[src/rtl/softmax_pkg.sv]
// Shared definitions for the softmax result path: vector geometry, index type
// and the streamer state encoding.
package softmax_pkg;

    localparam int SM_N    = 5;
    localparam int SM_W    = 17;
    localparam int SM_IDXW = $clog2(SM_N + 1);

    typedef logic [SM_IDXW-1:0] sm_idx_t;

    typedef enum logic {
        IDLE = 1'b0,
        SEND = 1'b1
    } sm_state_e;

endpackage

[src/rtl/softmax_argmax_tracker.sv]
// Running maximum / index tracker for the streamed quotients (ARGMAX_EN builds).
// The argmax output already includes the element currently on the bus.
module softmax_argmax_tracker
    import softmax_pkg::*;
#(
    parameter int QW   = SM_W - 1,
    parameter int IDXW = SM_IDXW
) (
    input  logic            clk,
    input  logic            rst,
    input  logic            clear,
    input  logic            beat,
    input  logic [QW-1:0]   data,
    input  logic [IDXW-1:0] idx,
    output logic [IDXW-1:0] argmax
);

    logic [QW-1:0]   max_q;
    logic [IDXW-1:0] max_idx_q;
    logic [QW-1:0]   cand_max;
    logic [IDXW-1:0] cand_idx;

    // Strictly-greater replacement keeps the lowest index on ties.
    always_comb begin
        cand_max = max_q;
        cand_idx = max_idx_q;
        if (idx == IDXW'(1) || data > max_q) begin
            cand_max = data;
            cand_idx = idx;
        end
    end

    assign argmax = cand_idx;

    always_ff @(posedge clk) begin
        if (rst || clear) begin
            max_q     <= '0;
            max_idx_q <= '0;
        end else if (beat) begin
            max_q     <= cand_max;
            max_idx_q <= cand_idx;
        end
    end

endmodule

[src/rtl/softmax_result_streamer.sv]
// Captures one N-element softmax vector and streams it one element per beat
// with index/last tags. Optional argmax reporting under `ifdef ARGMAX_EN.
module softmax_result_streamer
    import softmax_pkg::*;
#(
    parameter int N    = SM_N,
    parameter int W    = SM_W,
    parameter int IDXW = $clog2(N + 1)
) (
    input  logic            clk,
    input  logic            rst,
    input  logic            in_valid,
    output logic            in_ready,
    input  logic [W-1:0]    in_vec [1:N],
    output logic            out_valid,
    input  logic            out_ready,
    output logic [W-2:0]    out_data,
    output logic [IDXW-1:0] out_idx,
    output logic            out_last,
    output logic            fmt_err,
`ifdef ARGMAX_EN
    output logic [IDXW-1:0] out_argmax,
`endif
    output logic [0:0]      dbg_state
);

    localparam logic [0:0]      ST_IDLE   = IDLE;
    localparam logic [0:0]      ST_SEND   = SEND;
    localparam logic [IDXW-1:0] IDX_FIRST = IDXW'(1);
    localparam logic [IDXW-1:0] IDX_LAST  = IDXW'(N);

    // Handshakes: a transfer happens on a rising edge where valid && ready;
    // valid never waits on ready, and payload holds while valid && !ready.
    logic [0:0]      state;
    logic [IDXW-1:0] idx;
    logic [W-2:0]    vec_buf [1:N];
    logic            xfer;
    logic            last_beat;
    logic            capture;
    logic            any_fmt_bad;

    assign out_valid = (state == ST_SEND);
    assign last_beat = (idx == IDX_LAST);
    assign xfer      = out_valid && out_ready;
    assign in_ready  = !rst && (!out_valid || (xfer && last_beat));
    assign capture   = in_valid && in_ready;

    assign out_data  = out_valid ? vec_buf[idx] : '0;
    assign out_idx   = out_valid ? idx : '0;
    assign out_last  = out_valid && last_beat;
    assign dbg_state = state;

    always_comb begin
        any_fmt_bad = 1'b0;
        for (int i = 1; i <= N; i++) begin
            any_fmt_bad = any_fmt_bad | ~in_vec[i][W-1];
        end
    end

    always_ff @(posedge clk) begin
        if (rst) begin
            state   <= ST_IDLE;
            idx     <= IDX_FIRST;
            fmt_err <= 1'b0;
        end else if (capture) begin
            state   <= ST_SEND;
            idx     <= IDX_FIRST;
            fmt_err <= fmt_err | any_fmt_bad;
        end else if (xfer) begin
            if (last_beat) begin
                state <= ST_IDLE;
            end else begin
                idx <= idx + IDXW'(1);
            end
        end
    end

    // Only the quotient is kept; the format marker is consumed by fmt_err at capture.
    always_ff @(posedge clk) begin
        if (capture) begin
            for (int i = 1; i <= N; i++) begin
                vec_buf[i] <= in_vec[i][W-2:0];
            end
        end
    end

`ifdef ARGMAX_EN
    logic [IDXW-1:0] tracker_argmax;

    softmax_argmax_tracker #(
        .QW   (W - 1),
        .IDXW (IDXW)
    ) u_argmax (
        .clk    (clk),
        .rst    (rst),
        .clear  (capture),
        .beat   (xfer),
        .data   (out_data),
        .idx    (idx),
        .argmax (tracker_argmax)
    );

    assign out_argmax = out_last ? tracker_argmax : '0;
`endif

endmodule

[config.mk]
export PLATFORM = asap7
export DESIGN_NAME = softmax_result_streamer
export DESIGN_NICKNAME = d
export VERILOG_FILES = /design/src/rtl/softmax_pkg.sv /design/src/rtl/softmax_argmax_tracker.sv /design/src/rtl/softmax_result_streamer.sv
export SDC_FILE = /design/constraint.sdc
export NUM_CORES = 1
export LEC_CHECK = 0
export ABC_AREA = 0
export BUFFER_PORTS_ARGS = -buffer_cell BUFx2_ASAP7_75t_R
export CORE_ASPECT_RATIO = 1.2
export CORE_MARGIN = 1
export CORE_UTILIZATION = 25
export CORNER = TC
export DETAILED_ROUTE_END_ITERATION = 12
export SLEW_MARGIN = 10
export SYNTH_ARGS = -nofsm -noshare
export SYNTH_HDL_FRONTEND = slang
export SYNTH_SLANG_ARGS = --single-unit
[constraint.sdc]
# times in ps, capacitances in fF
create_clock -name clk -period 305 [get_ports clk]
set_clock_uncertainty 5 [all_clocks]
set_input_delay 30.5 -clock clk [delete_from_list [all_inputs] [get_ports clk]]
set_output_delay 30.5 -clock clk [all_outputs]
set_load 2 [all_outputs]
# == After elaboration in Yosys (flattened, before gate mapping) ==
# Memories as Yosys holds them, arrays and structs flattened. A register that Yosys moved wholly into a read port is not among the register bits.
# Cells that the tools add are included.
# word_totals
inputBits,89
n_memories,1
ram_bits,80
register_bits,5
# op_classes
addsub,1
eq_ne,1
n_mux,9
n_reduce_logical,13
n_bitwise,11
# mem_list
memory,depth,width,rd,rd_clocked_by_memory_dff,wr,line_no,text
vec_buf,5,16,1,1,5,softmax_result_streamer.sv:36,logic [W-2:0] vec_buf [1:N];
# ops
operator,n
$mux W16,1
$mux W3,3
$not A1 Y1,6
$logic_and A1 B1 Y1,5
$mux W1,5
$or A1 B1 Y1,5
$reduce_and A2 Y1,2
$reduce_bool A2 Y1,2
$add A3 B1 Y3 const B,1
$eq A3 B3 Y1 const B,1
$logic_not A1 Y1,2
$reduce_or A2 Y1,1
$logic_or A1 B1 Y1,1

# == Depth between registers and ports, before layout ==
# Gate-level depths: netlist of the first run.
# logic_depth
ltp_word,7
ltp_mapped,6
depth_no_buf,4

# == Worst setup path after synthesis of the first run ==
# OpenSTA, ideal clock, no wires.
# synth_path
path_kind,register to register
from,register idx[1]
to,memory vec_buf[4][15] (netlist bit)
arrival_ps,233.4
setup_ps,17.4
period_less_slack_ps,255.9
required_time_ps,282.6
path_slack_ps,49.1
stages_incl_launch_ff,6
path_cell_list,DFFHQNx1 > INVx2 > OR4x1 > AOI21x1 > BUFx6f > OA21x2
# synth_rtl
item,line_no,text
start: declaration,softmax_result_streamer.sv:35,logic [IDXW-1:0] idx;
start signal: assignment,softmax_result_streamer.sv:73,idx <= idx + IDXW'(1);
end: declaration,softmax_result_streamer.sv:36,

==> results of run 1 <==
final cells by class:
class | count | area, sq um
clock buffer | 15 | 2.99
clock inverter | 1 | 0.117
fill | 1312 | 191
inverter | 90 | 3.99
multi-input combinational | 285 | 39.3
sequential | 88 | 25.7
tap | 136 | 3.97
timing repair buffer | 225 | 17.6
repair_timing:
item	4_1_cts	5_1_grt
hold buffers	85	1
cloned	4	0
setup buffers	5	1
gates resized for setup	14	7
endpoints found under the hold margin	86	1
setup endpoints to repair	17	17
pin swaps	1	4
metrics by stage:
step | utilization, % | worst slack [ps]
6_report | 32.9 | -24.8
5_1_grt | 32.9 | -36.5
4_1_cts | 32.8 | -28.6
3_5_place_dp | 29.2 | 28.4
3_3_place_gp | 29.2 | 29.9
2_1_floorplan | - | 49.1
layer usage:
layer | part of all wire, % | up-vias | routed length (um)
M2 | 45 | 2807 | 783
M5 | 3.8 | 0 | 67
M1 | - | 2136 | -
M4 | 6.8 | 63 | 118
M3 | 44 | 198 | 774
M7 | 0 | - | 0
M6 | 0 | 0 | 0
cell usage in the layout, fill, tap and decap left out:
cell type and n:
OR3x1 2, BUFx4 10, OAI22x1 1, AND2x4 1, NAND2x1 29, AO211x2 80
BUFx3 20, AND5x1 1, BUFx12f 1, BUFx2 193, AND4x1 1, INVx2 2
AOI21x1 3, DFFHQNx2 1, INVx6 1, XNOR2x2 1, AND3x1 5, BUFx24 4
NOR2x1 5, AND3x2 1, OA21x2 83, DFFHQNx1 87, BUFx4f 3, AO21x1 33
OA211x2 33, INVx3 1, BUFx10 1, BUFx6f 8, OR4x1 1, INVx1 87
AND2x2 2, NAND2x2 3
worst paths after layout:
check / from / end / slack, ps / cells after the start
worst min-delay path: in_vec[52] / vec_buf[2][1] / 5 / 4
worst max-delay path: flop / out_data[12] / -25 / 6
worst min register to register: vec_buf[4][14] / vec_buf[4][14] / 61 / 2
worst max register to register: idx[1] / vec_buf[5][8] / 26 / 6
sequential cells by signal, summed over array words and instances (netlist names), named ones only:
| name | flops |
|---|---|
| dbg_state | 1 |
| fmt_err | 1 |
| idx | 3 |
| vec_buf | 80 |
worst max-delay path, stage by stage, from the launching register on:
cell and delay (ps):
DFFHQNx2 79, BUFx4f 32, NAND2x1 10, OA211x2 37
AO21x1 23, AO21x1 22, BUFx2 23
cells by family after synthesis:
kind of cell / Yosys count
flops: 88
xor+xnor: 1
simple gates: 51
buf+inv: 136
compound gates: 233
where the power goes:
part / switching, W / internal, W
clock: 0.000125 / 0.000205
sequential: 0.0000274 / 0.000425
combinational: 0.000117 / 0.000152
total: 0.000269 / 0.000783
==> impl_metrics.env, run 1 <==
export IMPL_diodes=0
export IMPL_die_y_um=20.7
export IMPL_clock_sinks=88
export IMPL_core_area_sq_um=285
export IMPL_worst_setup_path_type="reg2out"
export IMPL_synth_seq_cells=88
export IMPL_die_w_um=17.6
export IMPL_fmax_mhz=3030
export IMPL_cts_root_buf="BUFx4"
export IMPL_grt_pass1_wl_mm=2.67
export IMPL_synth_avg_cell_area_sq_um=0.143
export IMPL_cts_tree="built"
export IMPL_yosysTopAreaCell="DFFHQNx1"
export IMPL_hp_class="in2reg"
export IMPL_grt_util_m4_pct=1.85
export IMPL_synth_fa_ha_area_share_pct=0
export IMPL_netlist_area_sq_um=72.7
export IMPL_wl_per_cell_um=2.08
export IMPL_layout_drive_gt1_share_pct=63.8
export IMPL_layout_setup_ws_ps=-24.8
export IMPL_irDropWorstVdd_mv=3.15
export IMPL_tightest_slew_ps=114
export IMPL_postSynth_asyncResetShare_pct=0
export IMPL_grt_m2_usage_pct=13.9
export IMPL_syn_nets=598
export IMPL_synth_compound_area_share_pct=47.3
export IMPL_fin_nets=788
export IMPL_netlist_instances=509
export IMPL_gr_total_overflow=0
export IMPL_synthXorXnorAreaFrac_pct=0.221
export IMPL_seq_area_frac_synth_pct=35.3
export IMPL_hold_ws_ps=4.85
export IMPL_period_share_pct=108
export IMPL_via_per_inst=6.20
export IMPL_grt_pass1_vias=5054
export IMPL_place_inst=729
export IMPL_status="complete, but fails checks"
export IMPL_use_m3_pct=10.9
export IMPL_port_buffers=112
export IMPL_grt_usage_pct=5.85
export IMPL_p_per_area_nw_per_um2=11200
export IMPL_yosysWarnings=4
export IMPL_htreeDepth=3
export IMPL_violations="negative setup slack"
export IMPL_start_kind="flop"
export IMPL_synth_main_ff_cell="DFFHQNx1"
export IMPL_ys_types=22
export IMPL_clkTransAtPathRegs_ps=30
export IMPL_crit_path_end_kind="output pin"
export IMPL_gp_congestion=0.535
export IMPL_synth_area_leaders="DFFHQNx1 35%, AO211x2 26%, OA21x2 12%"
export IMPL_power_w=0.00105
export IMPL_synth_comb_area_leader="compound AO/OA/AOI/OAI gates"
export IMPL_io_pins=113
export IMPL_slew_headroom_pct=64.4
export IMPL_dieArea_sq_um=363
export IMPL_place_area_sq_um=83.0
export IMPL_drv_cap=0
export IMPL_top_usage_layer="M2"
export IMPL_synthToLayoutAreaGrowth_pct=28.8
export IMPL_critPathArrivalTime_ps=294
export IMPL_fin_cells=840
export IMPL_p_leak_nw=79.2
export IMPL_clk_path_buf_depth=2
export IMPL_initial_core_util_pct=25.5
export IMPL_num_rows=68
export IMPL_cp_data_required_time_ps=270
export IMPL_fin_area_sq_um=93.6
export IMPL_crit_fanout=6
export IMPL_rsz0062_at_grt="true"
export IMPL_drt_wl_total_mm=1.74
export IMPL_dr_pass1_iters=4
export IMPL_antenna_left=0
export IMPL_grt_max_degree=47
export IMPL_vias=5204
export IMPL_finalSetupTns_ps=-354
export IMPL_synth_simple_area_share_pct=6.30
export IMPL_dp_hpwl_mm=1.28
export IMPL_drtIter0Drc=43
export IMPL_hold_viol_final=0
export IMPL_yosysTopAreaCellShare_pct=35.3
export IMPL_setup_violations=16
export IMPL_cts_buffers=9
export IMPL_drcViolationCount=0
export IMPL_final_period_minus_worst_setup_slack_ps=330
export IMPL_drv_slew=0
export IMPL_synthTopCellsByCount="88 x DFFHQNx1, 88 x INVx1, 83 x OA21x2"
export IMPL_clk_latency_ps=66
(Power assumes the default switching activity.)
==> inputs of run 2 (changes only) <==
Settings changed: CTS_BUF_LIST set to BUFx4_ASAP7_75t_R BUFx8_ASAP7_75t_R, REMOVE_ABC_BUFFERS set to 1.
==> run 2 against run 1 <==
Net effect:
- the run still ends with negative setup slack unresolved
- die area unchanged
- core utilization is 0.34 points lower
- wire length decreased by 6.8%
- sequential power is essentially flat
- clock power fell by 42%
- cell count rose by 0.36%
- via count down 0.65%
- sequential share of layout area up 0.28 points
- sequential cell count unchanged
- critical path depth shrank 1
- maximum frequency rose by 1.3%
- largest power group unchanged
==> impl_metrics.env, run 2 (synthesized netlist as in run 1, its figures left out) <==
export IMPL_r2r_cells=7
export IMPL_gp_congestion=0.528
export IMPL_final_common_cell="BUFx2"
export IMPL_die_w_um=17.6
export IMPL_top_regs="vec_buf: 80 flops, idx: 3 flops"
export IMPL_fmax_mhz=3070
export IMPL_grt_usage_pct=5.49
export IMPL_hold_ws_ps=4.79
export IMPL_regMostFlops="vec_buf"
export IMPL_crit_fanout=6
export IMPL_n_fill_cell=1245
export IMPL_dr_pass1_iters=4
export IMPL_gr_total_overflow=0
export IMPL_final_period_minus_worst_setup_slack_ps=326
export IMPL_synthToLayoutAreaGrowth_pct=27.5
export IMPL_worst_setup_path_type="reg2out"
export IMPL_clock_sinks=88
export IMPL_p_per_area_nw_per_um2=9830
export IMPL_dieArea_sq_um=363
export IMPL_irDropWorstVdd_mv=2.43
export IMPL_tightest_slew_ps=91.6
export IMPL_critPathArrivalTime_ps=290
export IMPL_r2r_setup_slack_ps=36
export IMPL_cts_buffers=9
export IMPL_hold_start="out_ready"
export IMPL_p_leak_nw=77.4
export IMPL_final_cell_mix="187 x BUFx2, 87 x INVx1, 87 x DFFHQNx1"
export IMPL_cts_root_buf="BUFx4"
export IMPL_finalSetupTns_ps=-275
export IMPL_grt_max_degree=55
export IMPL_diodes=0
export IMPL_clk_latency_ps=67
export IMPL_grt_pass1_vias=5088
export IMPL_drv_cap=0
export IMPL_status="complete, but fails checks"
export IMPL_setup_violations=16
export IMPL_port_buffers=112
export IMPL_crit_path_end_kind="output pin"
export IMPL_clk_path_buf_depth=2
export IMPL_m2_length_um=686
export IMPL_via_per_inst=6.13
export IMPL_clkTransAtPathRegs_ps=27
export IMPL_die_y_um=20.7
export IMPL_violations="negative setup slack"
export IMPL_drtIter0Drc=59
export IMPL_period_share_pct=107
export IMPL_rsz0062_at_grt="true"
export IMPL_dp_hpwl_mm=1.07
export IMPL_cts_tree="built"
export IMPL_core_area_sq_um=285
export IMPL_slew_headroom_pct=71.4
export IMPL_cp_data_required_time_ps=270
export IMPL_r2r_end="vec_buf[3][12]"
export IMPL_wl_m3_um=734
export IMPL_htreeDepth=3
export IMPL_start_kind="flop"
export IMPL_antenna_left=0
export IMPL_hold_viol_final=0
export IMPL_layout_drive_gt1_share_pct=63.6
export IMPL_num_rows=68
export IMPL_vias=5170
export IMPL_drv_slew=0
export IMPL_grt_pass1_wl_mm=2.50
export IMPL_initial_core_util_pct=25.5
export IMPL_power_w=0.000910
export IMPL_drcViolationCount=0
export IMPL_wl_m4_um=111
export IMPL_wl_per_cell_um=1.93
export IMPL_dp_slack_ps=45.5
export IMPL_fin_nets=791
export IMPL_io_pins=113
export IMPL_hp_class="in2reg"
export IMPL_rr_startpoint="idx[1]"
export IMPL_layout_setup_ws_ps=-20.6
export IMPL_largest_reg_flops=80
export IMPL_whs_path_depth=3
export IMPL_drt_wl_total_mm=1.63
run 2: cell types whose count changed in the layout (fill, tap and decap cells not counted), sizes merged:
cell	change
INV	+5
BUF	-2
run 2: worst max-delay path by stage:
stage,from,to,slack [ps],depth (start not counted)
2_1_floorplan,idx[1],vec_buf[1][0],-493,4
3_3_place_gp,flop,out_data[8],49,6
3_5_place_dp,flop,out_data[8],45,6
4_1_cts,flop,out_data[7],-26,5
5_1_grt,flop,out_data[11],-33,6
6_report,flop,out_data[7],-21,5
run 2: power by group:
group	switching [W]	internal (W)	leakage, nW
clock network	0.000119	0.0000712	1.72
registers	0.0000268	0.000425	20.1
logic	0.000113	0.000156	55.6
total	0.000258	0.000652	77.4
run 2: final cells by class:
cell class | instances | area [sq um] | area share (%)
Clock buffer | 10 | 1.09 | 1.18
Clock inverter | 6 | 0.408 | 0.441
Inverter | 90 | 3.99 | 4.31
Multi-Input combinational cell | 285 | 39.3 | 42.4
Sequential cell | 88 | 25.7 | 27.7
Tap cell | 136 | 3.97 | 4.28
Timing Repair Buffer | 228 | 18.2 | 19.7
run 2: stage by stage:
step,utilization [%],cell area [sq um],instances
floorplan,-,68.7,463
global placement,29.3,83.3,733
detailed placement,29.3,83.3,733
CTS,32.2,91.6,836
global route,32.6,92.7,843
finish,32.6,92.7,843
run 2: timing repair:
item / CTS / global route
setup endpoints to repair: 17 / 17
hold endpoints to repair: 86 / 3
gates cloned: 1 / 1
hold buffers: 85 / 3
setup buffers: 1 / 3
gates resized for setup: 21 / 10
pin swaps: 1 / 2
run 2: worst max-delay path, stage by stage, from the launching register on:
cell and delay, ps:
DFFHQNx2 80, AND3x1 31, BUFx3 26, OA211x2 38, AO21x1 25, BUFx2 23
run 2: routing by layer:
layer  global-route usage [%]  share of wire, %
M2                       12.2                42
M3                       10.2                45
M4                       1.93               6.8
M5                       2.66               5.7
M6                          0                 0
M7                          0                 0
